==> config.mk <==
export PLATFORM = ihp-sg13g2
export DESIGN_NAME = dll_enc_arbiter
export DESIGN_NICKNAME = d
export VERILOG_FILES = /design/src/rtl/dll_enc_arbiter.sv
export SDC_FILE = /design/constraint.sdc
export NUM_CORES = 1
export LEC_CHECK = 0
export BUFFER_PORTS_ARGS = -buffer_cell sg13g2_buf_4
export CELL_PAD_IN_SITES_DETAIL_PLACEMENT = 1
export CELL_PAD_IN_SITES_GLOBAL_PLACEMENT = 1
export CORE_MARGIN = 35
export CORE_UTILIZATION = 42
export CTS_CLUSTER_DIAMETER = 200
export DETAILED_ROUTE_END_ITERATION = 6
export GPL_ROUTABILITY_DRIVEN = 0
export GPL_TIMING_DRIVEN = 0
export PLACE_DENSITY = 0.95
export SYNTH_ARGS = -nofsm -noshare
export SYNTH_HDL_FRONTEND = slang
export SYNTH_SLANG_ARGS = --single-unit
==> constraint.sdc <==
create_clock -name clk -period 3.07 [get_ports clk]
set_input_delay 0.1535 -clock clk [delete_from_list [all_inputs] [get_ports clk]]
set_output_delay 0.1535 -clock clk [all_outputs]
set_load 0.01 [all_outputs]
==> src/rtl/dll_enc_arbiter.sv <==
// rtl/dll_enc_arbiter.sv - round-robin sharing of one two-stage DLL priority encoder
// Optional issue counter port enabled by DLL_ENC_ARB_STATS_EN.
module dll_enc_arbiter #(
    parameter int NUM_CHAN  = 4,
    parameter int CHAN_BITS = 2
) (
    input  logic                   clk,
    input  logic                   reset,
    input  logic                   en,
    input  logic [NUM_CHAN-1:0]    req,
    input  logic [19*NUM_CHAN-1:0] req_value,
    output logic [NUM_CHAN-1:0]    grant,
    output logic [18:0]            enc_in,
    input  logic [4:0]             enc_out,
    output logic                   result_valid,
    output logic [CHAN_BITS-1:0]   result_chan,
    output logic [4:0]             result_pos,
    output logic                   idle
`ifdef DLL_ENC_ARB_STATS_EN
    ,
    output logic [15:0]            issue_count
`endif
);

    typedef enum logic [1:0] {
        S_IDLE  = 2'd0,
        S_RUN   = 2'd1,
        S_DRAIN = 2'd2
    } state_t;

    state_t               state, state_next;
    logic [CHAN_BITS-1:0] ptr;
    logic [NUM_CHAN-1:0]  eligible;
    logic                 sel_found;
    logic [CHAN_BITS-1:0] sel_idx;
    int                   cand;
    logic                 issue;

    logic                 tag0_v, tag1_v, tag2_v;
    logic [CHAN_BITS-1:0] tag0_c, tag1_c, tag2_c;

    // The channel granted last edge still shows req high this cycle.
    assign eligible = req & ~grant;

    always_comb begin
        sel_found = 1'b0;
        sel_idx   = '0;
        cand      = 0;
        for (int k = 0; k < NUM_CHAN; k++) begin
            cand = int'(ptr) + k;
            if (cand >= NUM_CHAN)
                cand = cand - NUM_CHAN;
            if (!sel_found && eligible[cand]) begin
                sel_found = 1'b1;
                sel_idx   = CHAN_BITS'(cand);
            end
        end
    end

    assign issue = (state == S_RUN) && en && sel_found;

    always_comb begin
        state_next = state;
        case (state)
            S_IDLE:  if (en) state_next = S_RUN;
            S_RUN:   if (!en) state_next = S_DRAIN;
            S_DRAIN: begin
                // Look at next-cycle tags so idle rises on the edge retiring the last issue.
                if (en)
                    state_next = S_RUN;
                else if (!tag0_v && !tag1_v)
                    state_next = S_IDLE;
            end
            default: state_next = S_IDLE;
        endcase
    end

    always_ff @(posedge clk or posedge reset) begin
        if (reset) begin
            state  <= S_IDLE;
            ptr    <= '0;
            grant  <= '0;
            enc_in <= '0;
        end else begin
            state <= state_next;
            if (issue) begin
                grant  <= NUM_CHAN'(1) << sel_idx;
                enc_in <= req_value[19*int'(sel_idx) +: 19];
                ptr    <= (sel_idx == CHAN_BITS'(NUM_CHAN - 1)) ? '0 : sel_idx + 1'b1;
            end else begin
                grant <= '0;
            end
        end
    end

    always_ff @(posedge clk or posedge reset) begin
        if (reset) begin
            tag0_v       <= 1'b0;
            tag1_v       <= 1'b0;
            tag2_v       <= 1'b0;
            tag0_c       <= '0;
            tag1_c       <= '0;
            tag2_c       <= '0;
            result_valid <= 1'b0;
            result_chan  <= '0;
            result_pos   <= '0;
        end else begin
            tag0_v <= issue;
            tag0_c <= sel_idx;
            tag1_v <= tag0_v;
            tag1_c <= tag0_c;
            tag2_v <= tag1_v;
            tag2_c <= tag1_c;
            result_valid <= tag2_v;
            if (tag2_v) begin
                result_chan <= tag2_c;
                result_pos  <= enc_out;
            end
        end
    end

    assign idle = (state == S_IDLE) && !tag0_v && !tag1_v && !tag2_v;

`ifdef DLL_ENC_ARB_STATS_EN
    always_ff @(posedge clk or posedge reset) begin
        if (reset)
            issue_count <= '0;
        else if (!en && idle)
            issue_count <= '0;
        else if (issue && issue_count != 16'hFFFF)
            issue_count <= issue_count + 16'd1;
    end
`endif

endmodule

# [Word level (Yosys, flattened, before mapping)]
# Index checks and enable logic that the tools add are counted.
[totals] output_inout_bits=32 input_bits=88 register_bits=44
[classes] magnitude_cmp=8 multipliers=1 reduce_logical=17 mux=31 eq_ne=6 shift=2 bitwise=2 n_addsub=8
[op_table] operator="< comparator 32 x 4 -> 1 bit (second input constant)" n=4
[op_table] operator="two-way mux 32 bit" n=4
[op_table] operator="indexed part select 76 x 8 -> 19 bit" n=1
[op_table] operator="two-way mux 2 bit" n=9
[op_table] operator="two-way mux 1 bit" n=12
[op_table] operator="subtractor 3 x 3 -> 4 bit (second input constant)" n=3
[op_table] operator=">= comparator 3 bit (second input constant)" n=3
[op_table] operator="logical AND 1 bit" n=9
[op_table] operator="binary-select mux 1 bit (select 2 bit)" n=4
[op_table] operator="multiplier 5 x 2 -> 7 bit (first input constant)" n=1
[op_table] operator="adder 2 x 2 -> 3 bit (second input constant)" n=2
[op_table] operator="logical NOT 1 bit" n=6
[op_table] operator="case mux 2 bit (3 select lines)" n=1
[op_table] operator="bitwise AND 4 bit" n=1
[op_table] operator="== test 2 bit (second input constant)" n=2
[op_table] operator="two-way mux 4 bit" n=1
[op_table] operator="inequality test 2 bit (second input constant)" n=2
[op_table] operator="NOT 4 bit" n=1
[op_table] operator="left shift 1 x 2 -> 4 bit (first input constant)" n=1
[op_table] operator="subtractor 2 x 3 -> 4 bit (second input constant)" n=1
[op_table] operator="adder 2 x 1 -> 3 bit (second input constant)" n=1
[op_table] operator=">= comparator 2 x 3 -> 1 bit (second input constant)" n=1
[op_table] operator="inequality test 3 bit (second input constant)" n=1
[op_table] operator="AND reduction 3 bit" n=1
[op_table] operator="other kinds (3)" n=3

# [Longest topological paths before layout]
# Gate-level depths: netlist of run 1.
[depth] depth_word=17 ltp_mapped=9 ltp_nobuf=6

# [Least setup slack after synthesis of run 1]
# Ideal clock, no wire load.
[synth_timing] path_type="register to register" from="reg grant[2]" to="reg enc_in[18]" arrival_ns=1.087 slack_ns=1.861 required_ns=2.948 stages_incl_launch_ff=9 setup_ns=0.122 period_less_slack_ns=1.209 path_buffers=3 path_cell_list="dfrbpq_1 nor2b_2 buf_8 a221oi_1 o21ai_1 buf_4 buf_16 mux4_1 mux2_1"
[synth_via] elab_chain_cells=17 word_cells_on_any_way=31 cone_classes="mul (1); shift (1); mux (20); bitwise (2); reduce/logical (7)"
[synth_rtl] element="from (decl)" line_no="12" source="output logic [NUM_CHAN-1:0] grant,"
[synth_rtl] element="from (signal assigned)" line_no="87" source="grant <= NUM_CHAN'(1) << sel_idx;"
[synth_rtl] element="NOT 4 bit *" line_no="43" source="assign eligible = req & ~grant;"
[synth_rtl] element="bitwise AND 4 bit *" line_no="43"
[synth_rtl] element="binary-select mux 1 bit (select 2 bit)" line_no="53" source="if (!sel_found && eligible[cand]) begin"
[synth_rtl] element="two-way mux 1 bit (not written as such) (2 in series)" line_no="53"
[synth_rtl] element="two-way mux 1 bit" line_no="53"
[synth_rtl] element="logical NOT 1 bit" line_no="53"
[synth_rtl] element="logical AND 1 bit" line_no="53"
[synth_rtl] element="two-way mux 1 bit" line_no="53"
[synth_rtl] element="logical NOT 1 bit" line_no="53"
[synth_rtl] element="logical AND 1 bit" line_no="53"
[synth_rtl] element="two-way mux 1 bit" line_no="53"
[synth_rtl] element="logical NOT 1 bit" line_no="53"
[synth_rtl] element="logical AND 1 bit" line_no="53"
[synth_rtl] element="two-way mux 2 bit" line_no="53"
[synth_rtl] element="multiplier 5 x 2 -> 7 bit" line_no="88" source="enc_in <= req_value[19*int'(sel_idx) +: 19];"
[synth_rtl] element="indexed part select 76 x 8 -> 19 bit" line_no="88"
[synth_rtl] element="to (signal assigned)" line_no="88"
[synth_rtl] element="to (decl)" line_no="13" source="output logic [18:0] enc_in,"
# Mark *: on every way between the ends. The rest lies on a longest branch, timed or not. The select of a mux whose other input is x is not followed.
# A chain may end at the register's enable or synchronous reset.

# [Worst setup path after layout of run 1]
[layout_timing] from="reg grant[2]" to="reg enc_in[3]"
# Same word-level chain as after synthesis.

==> results of run 1 <==
## synth_stat cells (all sizes together)
cell type	instances
and2	2
buf	17
a21o	1
nand4	1
dfrbpq	44
nor3	1
nor4	1
o21ai	3
nor2b	5
nand2	2
nand3	2
mux2	26
or2	1
a221oi	23
a22oi	2
xor2	1
a21oi	9
inv	28
and3	1
mux4	12
nand2b	4
nor2	15
nand3b	1
## logic make-up after synthesis
family / share of synthesized area [%]
buffers and inverters: 11.4
flip-flops: 49.1
XOR/XNOR: 0.331
AND/OR/NAND/NOR: 7.19
AO/OA/AOI/OAI: 10.9
multiplexers: 21.2
## final cells by class
cell class,instances,area [sq um]
Fill cell,618,3600
Sequential cell,44,2160
Timing Repair Buffer,138,1860
Multi-Input combinational cell,113,1740
Buffer,17,345
Inverter,28,154
Clock buffer,9,131
Clock inverter,4,21.8
## path summary, 6_finish.rpt
kind | cells past startpoint | from | endpoint | slack, ns
hold reg to reg | 0 | tag0_c[0] | tag1_c[0] | 0.20
hold / removal | 2 | en | state[1] | 0.06
setup / recovery | 12 | grant[2] | enc_in[3] | 1.01
min in group asynchronous | 3 | reset | enc_in[6] | 0.35
max in group asynchronous | 5 | reset | tag2_c[1] | 2.19
setup reg to reg | 12 | grant[2] | enc_in[3] | 1.01
## report_power, final
group	internal (mW)	switching, mW
clock	0.112	0.129
sequential	1.04	0.0701
combinational	0.557	0.341
total	1.71	0.540
## stage by stage
step / worst slack, ns / power, mW
after detailed placement: 0.943 / 2.03
after floorplan: 1.86 / 1.63
after global placement: 1.61 / 1.97
after global routing: 0.898 / 2.34
after CTS: 1.02 / 2.27
final: 1.01 / 2.25
## layer usage
layer   vias up  global-route usage [%]  routed length (um)
Metal5        -                       0                   0
Metal4        0                       0                 242
Metal3       38                    9.68                5960
Metal2      988                    15.8                7920
Metal1     1080                       -                   -
## critical path: stages, from the launching register on
cell      delay [ns]
dfrbpq_1        0.20
nor2b_2         0.09
buf_8           0.10
buf_1           0.17
a221oi_1        0.13
o21ai_1         0.14
buf_4           0.17
buf_16          0.09
buf_1           0.28
buf_8           0.16
buf_1           0.17
a221oi_1        0.09
a221oi_1        0.13
==> results.toml, run 1 <==
[synthesis]
syn_area_sq_mm = 0.00439
synth_cell_types = 30
yosysTopAreaCell = "dfrbpq_1"
synth_top_area_share_pct = 49.1
syn_avg_cell_area_sq_um = 21.7
ys.warnings.count = 1
synth_cells = 202
synthTopCellsByArea = "dfrbpq_1 49%, mux2_1 11%, mux4_1 10%"
synth_nets = 290
synth-seq-cells = 44
ys_seq_area_share_pct = 49.1

[global_routing]
gr-total-overflow = 0
grt_start_max_net_pins = 9
grt_pass1_vias = 2284
antenna_found_initial = 0
grt_pass1_wl_um = 19300
grtUsageTotal_pct = 6.20

[pwr]
ir_drop_uv = 2780
pwr_density_cell_mw_per_mm2 = 352
p_leak_nw = 248

[placed_design]
place_inst = 340
place_hpwl_um = 12400
place_area_sq_mm = 0.00625
io_buffers = 118

[floorplan]
num_rows = 26
nWellTaps = 0
die_y_um = 172
die_area_sq_mm = 0.0297
initial_core_util_pct = 43.9
io_pins = 120
fp.dieW_um = 172
core_area_sq_mm = 0.0100

[clocking]
cts_tree = "done"
cts_made_buffers = 9
cts_buffer_depth = 2
htree_levels = 3
cts_root_buf = "buf_4"
clk_latency_ns = 0.23
cts_setup_buffers = 0
cts_hold_buf = 0
cts.sinks = 44
cts.reportedPaths.clkPinSlew_ns = 0.04
cts.repair.resized = 0

[cells_and_area]
largest_reg_flops = 19
drive_gt1_share_pct = 40.5
top_register = "enc_in"
antenna_cells = 0
final_common_cell = "buf_4"
syn_to_final_growth_pct = 45.8
final_area_sq_mm = 0.00640
top_regs = "enc_in x19, result_pos x5, grant x4"
finalNonFillerCells = 353
final_util_pct = 64.0
layout_common_cells = "130 x buf_4, 44 x dfrbpq_1, 31 x inv_1"
final_nets = 439

[sta]
fin_hold_ws_ns = 0.0594
final.period_utilization_pct = 67.0
final_max_slew_viol_count = 0
skew_ns = 0.00616
min_period_ns = 2.06
relSlewSlack_pct = 86.0
hold_viol = 0
fin_setup_tns_ns = 0
setup_violations = 0
rsz0062_at_grt = "no"
max_freq_mhz = 486
drv_fanout = 0
worst_pin_slew_ns = 0.350

[route]
via_per_inst = 5.97
firstDrtPassIters = 4
antenna_left = 0
drc = 0
drtIter0Drc = 125
via_count = 2106
wl_per_cell_um = 40.0
routed_wirelength_um = 14100

[setup_path]
path_class = "reg2reg"
end_kind = "register"
crit_path_max_fanout = 8
startpoint_type = "register"
required_ns = 3.16
crit_arrival_ns = 2.15

[run]
drv_cap = 0

[min_path]
hold_path.class = "in2reg"

[run_status]
status = "complete, no violations"
No activity file was read; power rests on OpenSTA's default activity.
==> inputs of run 2 (changes only) <==
--- a/config.mk
+++ b/config.mk
@@ -9,12 +9,12 @@
 export CELL_PAD_IN_SITES_DETAIL_PLACEMENT = 1
 export CELL_PAD_IN_SITES_GLOBAL_PLACEMENT = 1
 export CORE_MARGIN = 35
-export CORE_UTILIZATION = 42
+export CORE_UTILIZATION = 39
 export CTS_CLUSTER_DIAMETER = 200
 export DETAILED_ROUTE_END_ITERATION = 6
 export GPL_ROUTABILITY_DRIVEN = 0
 export GPL_TIMING_DRIVEN = 0
-export PLACE_DENSITY = 0.95
+export PLACE_DENSITY = 0.92
 export SYNTH_ARGS = -nofsm -noshare
 export SYNTH_HDL_FRONTEND = slang
 export SYNTH_SLANG_ARGS = --single-unit
==> constraint.sdc (replaced) <==
create_clock -name clk -period 1.99 [get_ports clk]
set_input_delay 0.0995 -clock clk [delete_from_list [all_inputs] [get_ports clk]]
set_output_delay 0.0995 -clock clk [all_outputs]
set_load 0.01 [all_outputs]
==> run 2 against run 1 <==
Routed wire length decreased by 2.6%; final area increased by 0.45%; core utilization decreased by 4.3 points; clock power increased by 55%; via count decreased by 3.5%; critical path depth unchanged; non-clock buffer count increased by 2; fmax increased by 14%; register-to-register slack got worse by 0.83 ns; critical path type unchanged; largest power group unchanged; highest routed layer unchanged.
==> results.toml, run 2 (synthesized netlist as in run 1, its figures left out) <==
[route]
wl_per_cell_um = 38.7
routed_wirelength_um = 13800
firstDrtPassIters = 4
drc = 0
drtIter0Drc = 111
via_count = 2033
via_per_inst = 5.73
antenna_left = 0

[sta]
min_period_ns = 1.81
rsz0062_at_grt = "no"
skew_ns = 0.0100
drv_fanout = 0
max_freq_mhz = 553
final_max_slew_viol_count = 0
worst_pin_slew_ns = 0.247
relSlewSlack_pct = 90.1
final.period_utilization_pct = 90.8
hold_viol = 0
setup_violations = 0
fin_hold_ws_ns = 0.0699

[cells_and_area]
top_regs = "enc_in x19, result_pos x5, grant x4"
nFillCells = 675
largest_reg_flops = 19
top_register = "enc_in"
antenna_cells = 0
final_nets = 441
layout_common_cells = "130 x buf_4, 44 x dfrbpq_1, 31 x inv_1"
drive_gt1_share_pct = 41.1
final_common_cell = "buf_4"
syn_to_final_growth_pct = 46.4

[setup_path]
path_delay_family = "buffers and inverters"
startpoint_type = "register"
worstReg2RegStart = "grant[2]"
rrSetupSlack_ns = 0.18
required_ns = 2.07
crit_buf_inv = 7
crit_path_max_incr_delay_ns = 0.21
cp_slowest_cell = "dfrbpq_1"
worstSetupPathDepth = 12
crit_end = "enc_in[10]"
crit_arrival_ns = 1.89
path_class = "reg2reg"
end_kind = "register"
crit_path_max_fanout = 8
path_cells = "nor2b_2, buf_8, buf_1, a22oi_1, a22oi_1, buf_8, buf_16, buf_2, buf_16, buf_2, a21oi_1, a221oi_1"
reg2reg_depth = 12
cp-startpoint = "grant[2]"
r2r_end = "enc_in[10]"

[clocking]
cts_tree = "done"
cts.reportedPaths.clkPinSlew_ns = 0.05
cts_root_buf = "buf_4"
cts_made_buffers = 9
cts_buffer_depth = 2
htree_levels = 3
cts.sinks = 44
clk_latency_ns = 0.23
cts_setup_buffers = 0

[floorplan]
fp.dieW_um = 176
die_area_sq_mm = 0.0310
die_y_um = 176
initial_core_util_pct = 40.7
nWellTaps = 0
core_area_sq_mm = 0.0108
num_rows = 27
io_pins = 120

[placed_design]
io_buffers = 118
place_hpwl_um = 12000

[global_routing]
grt_pass1_wl_um = 19600
grtUsageTotal_pct = 5.93
gr-total-overflow = 0
grt_start_max_net_pins = 9
grt_pass1_vias = 2314
antenna_found_initial = 0

[pwr]
ir_drop_uv = 4100
power.clock.fraction_pct = 10.8
pwr_density_cell_mw_per_mm2 = 539
intPower_mw = 2.64
p_sw_uw = 827
power_mw = 3.47
p_leak_nw = 296
seq_power_share_pct = 49.4
sw_frac_of_total_pct = 23.9
combPwrFrac_pct = 39.8

[min_path]
hold_path.class = "in2reg"

[run_status]
status = "complete, no violations"

[run]
drv_cap = 0
## run 2: changes by cell type in the layout (fill, tap and decap cells not counted)
cell and delta:
buf_2 +3, buf_1 -2, dlygate4sd3_1 +1
## run 2: worst min path at each step
stage	from	to	slack [ns]	depth (start not counted)
after floorplan	en	state[1]	0.16	1
after global placement	tag0_c[1]	tag1_c[1]	0.18	0
after detailed placement	tag0_c[0]	tag1_c[0]	0.18	0
after CTS	enc_out[1]	result_pos[1]	0.06	2
after global routing	enc_out[0]	result_pos[0]	0.04	2
final	enc_out[1]	result_pos[1]	0.07	2
## run 2: through the flow
stage	setup slack [ns]	instances	setup TNS, ns	util [%]	cell area, sq um
6_report	0.182	355	0	59.7	6430
5_1_grt	0.0382	355	0	59.7	6430
4_1_cts	0.0514	355	0	59.6	6430
3_5_place_dp	-0.0722	341	-0.222	58.0	6260
3_3_place_gp	0.573	320	0	56.6	6100
2_1_floorplan	0.781	202	0	-	4390
## run 2: metal layers
metal	routed length (um)	track usage [%]
Metal5	0	0
Metal2	7830	15.2
Metal4	131	0.141
Metal3	5790	9.07
## run 2: final cells by class
type	count	area [sq um]	share of cell area [%]
buffer	17	345	5.36
clock buffer	9	131	2.03
multi-input combinational	113	1740	27.0
sequential	44	2160	33.5
clock inverter	4	21.8	0.339
inverter	28	154	2.40
timing repair buffer	140	1890	29.3
## run 2: what timing repair did
action | CTS | global route
endpoints found under the setup margin | 4 | 6
pin swaps | 0 | 0
hold buffers | 1 | 0
hold endpoints to repair | 1 | 0
gates resized for setup | 1 | 2
cloned | 0 | 0
## run 2: power by group through the flow
stage | sequential [mW] | combinational [mW] | clock, mW
global placement | 1.72 | 1.32 | 0
floorplan | 1.75 | 0.761 | 0
global route | 1.74 | 1.48 | 0.411
detailed placement | 1.73 | 1.40 | 0
finish | 1.71 | 1.38 | 0.373
CTS | 1.72 | 1.41 | 0.383
==> inputs of run 3 (changes only) <==
==> config.mk (replaced) <==
export PLATFORM = ihp-sg13g2
export DESIGN_NAME = dll_enc_arbiter
export DESIGN_NICKNAME = d
export VERILOG_FILES = /design/src/rtl/dll_enc_arbiter.sv
export SDC_FILE = /design/constraint.sdc
export NUM_CORES = 1
export LEC_CHECK = 0
export CELL_PAD_IN_SITES_DETAIL_PLACEMENT = 1
export CELL_PAD_IN_SITES_GLOBAL_PLACEMENT = 1
export CORE_MARGIN = 35
export CORE_UTILIZATION = 49
export CTS_CLUSTER_DIAMETER = 200
export DETAILED_ROUTE_END_ITERATION = 6
export DONT_BUFFER_PORTS = 1
export GPL_ROUTABILITY_DRIVEN = 0
export GPL_TIMING_DRIVEN = 0
export PLACE_DENSITY = 0.91
export SYNTH_ARGS = -nofsm -noshare
export SYNTH_HDL_FRONTEND = slang
export SYNTH_SLANG_ARGS = --single-unit
==> run 3 against run 2 <==
Final area shrank 25%; routed wire length shrank 12%; clock skew shrank 0.0033 ns; first-iteration DRC count shrank 24%; sequential cell count is the same; highest routed layer unchanged; setup slack lost 0.020 ns; via count shrank 16%; clock power is essentially flat; power shrank 10%; global-route usage shrank 0.18 points; die area shrank 13%.
==> results.toml, run 3 (synthesized netlist as in run 1, its figures left out) <==
[run_status]
status = "complete, no violations"

[global_routing]
grt_pass1_vias = 1839
antenna_found_initial = 0
gr-total-overflow = 0
grtUsageTotal_pct = 5.76
grt_start_max_net_pins = 9
grt_pass1_wl_um = 15900

[clocking]
cts_made_buffers = 9
cts_setup_buffers = 0
cts_buffer_depth = 2
cts.sinks = 44
cts_root_buf = "buf_4"
clk_latency_ns = 0.23
cts.reportedPaths.clkPinSlew_ns = 0.05
cts_tree = "done"
htree_levels = 3

[floorplan]
die_y_um = 165
core_area_sq_mm = 0.00858
io_pins = 120
fp.dieW_um = 165
die_area_sq_mm = 0.0271
num_rows = 24
nWellTaps = 0
initial_core_util_pct = 51.2

[route]
routed_wirelength_um = 12000
drtIter0Drc = 84
antenna_left = 0
dr_wl_metal3_um = 5730
wl_metal2_um = 6210
wl_per_cell_um = 49.9
drc = 0
via_per_inst = 7.08
wl_metal4_um = 94
firstDrtPassIters = 4
via_count = 1706

[placed_design]
dpl_worst_slack_ns = -0.0470
io_buffers = 0
place_hpwl_um = 10200

[setup_path]
path_class = "reg2reg"
required_ns = 2.08
crit_arrival_ns = 1.92
startpoint_type = "register"
end_kind = "register"
crit_path_max_fanout = 8
worstReg2RegStart = "grant[2]"
cp-startpoint = "grant[2]"

[cells_and_area]
final_common_cell = "dfrbpq_1"
syn_to_final_growth_pct = 9.26
largest_reg_flops = 19
final_util_pct = 55.9
top_regs = "enc_in x19, result_pos x5, grant x4"
nFillCells = 525
top_register = "enc_in"
drive_gt1_share_pct = 11.6
antenna_cells = 0
layout_common_cells = "44 x dfrbpq_1, 31 x inv_1, 26 x mux2_1"
final_nets = 327

[sta]
final.period_utilization_pct = 91.8
rsz0062_at_grt = "no"
relSlewSlack_pct = 88.2
skew_ns = 0.00676
final_max_slew_viol_count = 0
hold_viol = 0
max_freq_mhz = 547
setup_ws_ns = 0.162
setup_violations = 0
worst_pin_slew_ns = 0.297
min_period_ns = 1.83
drv_fanout = 0

[min_path]
hold_path.class = "in2reg"
worstHoldStart = "req_value[67]"

[pwr]
sw_frac_of_total_pct = 24.3
seq_power_share_pct = 58.1
p_sw_uw = 756
combPwrFrac_pct = 29.8
p_leak_nw = 246
power_mw = 3.11
intPower_mw = 2.35
power.clock.fraction_pct = 12.1
ir_drop_uv = 6030
pwr_density_cell_mw_per_mm2 = 649

[run]
drv_cap = 0
==> run 3: layout make-up <==
cell class,count,area (sq um),share of cell area [%]
multi-input combinational,113,1740,36.2
buffer,17,345,7.19
timing repair buffer,26,254,5.30
inverter,28,154,3.21
clock buffer,9,131,2.72
sequential,44,2160,44.9
clock inverter,4,21.8,0.454
==> run 3: worst paths after layout <==
path / endpoint / slack [ns] / cells past startpoint
max: enc_in[5] / 0.16 / 12
min: enc_in[10] / 0.03 / 2
max reg2reg: enc_in[5] / 0.16 / 12
min reg2reg: tag2_c[1] / 0.20 / 0
max in group asynchronous: tag0_c[1] / 1.28 / 4
min in group asynchronous: enc_in[8] / 0.20 / 2
==> run 3: through the flow <==
step                setup TNS (ns)  cell area (sq um)  hold WS [ns]  std cells
global route                     0               4800        0.0173        241
CTS                              0               4770       0.00338        240
finish                           0               4800        0.0268        241
detailed placement          -0.127               4540         0.159        222
floorplan                        0               4390         0.155        202
global placement                 0               4390         0.158        202
==> run 3: metal layers <==
| layer | part of all wire (%) | global-route usage, % |
|---|---|---|
| Metal4 | 0.78 | 0 |
| Metal3 | 48 | 9.62 |
| Metal5 | 0 | 0 |
| Metal2 | 52 | 13.8 |
==> run 3: timing repair <==
item,CTS,global route
hold endpoints to repair,6,1
pin swaps,0,0
resized for setup,2,2
hold buffers,5,1
endpoints found under the setup margin,4,4
==> run 3: power groups by stage <==
stage / combinational, mW / sequential [mW] / clock (mW)
3_5_place_dp: 0.919 / 1.84 / 0
3_3_place_gp: 0.852 / 1.83 / 0
2_1_floorplan: 0.761 / 1.75 / 0
5_1_grt: 0.987 / 1.84 / 0.416
4_1_cts: 0.926 / 1.82 / 0.379
6_report: 0.929 / 1.81 / 0.376
==> run 3: critical path, cell delays in order (launching register included) <==
cell,delay [ns]
dfrbpq_1,0.23
nor2b_2,0.09
buf_8,0.09
buf_1,0.15
a221oi_1,0.12
o21ai_1,0.12
buf_4,0.16
buf_16,0.09
buf_2,0.15
buf_8,0.11
buf_2,0.12
a221oi_1,0.08
a221oi_1,0.15
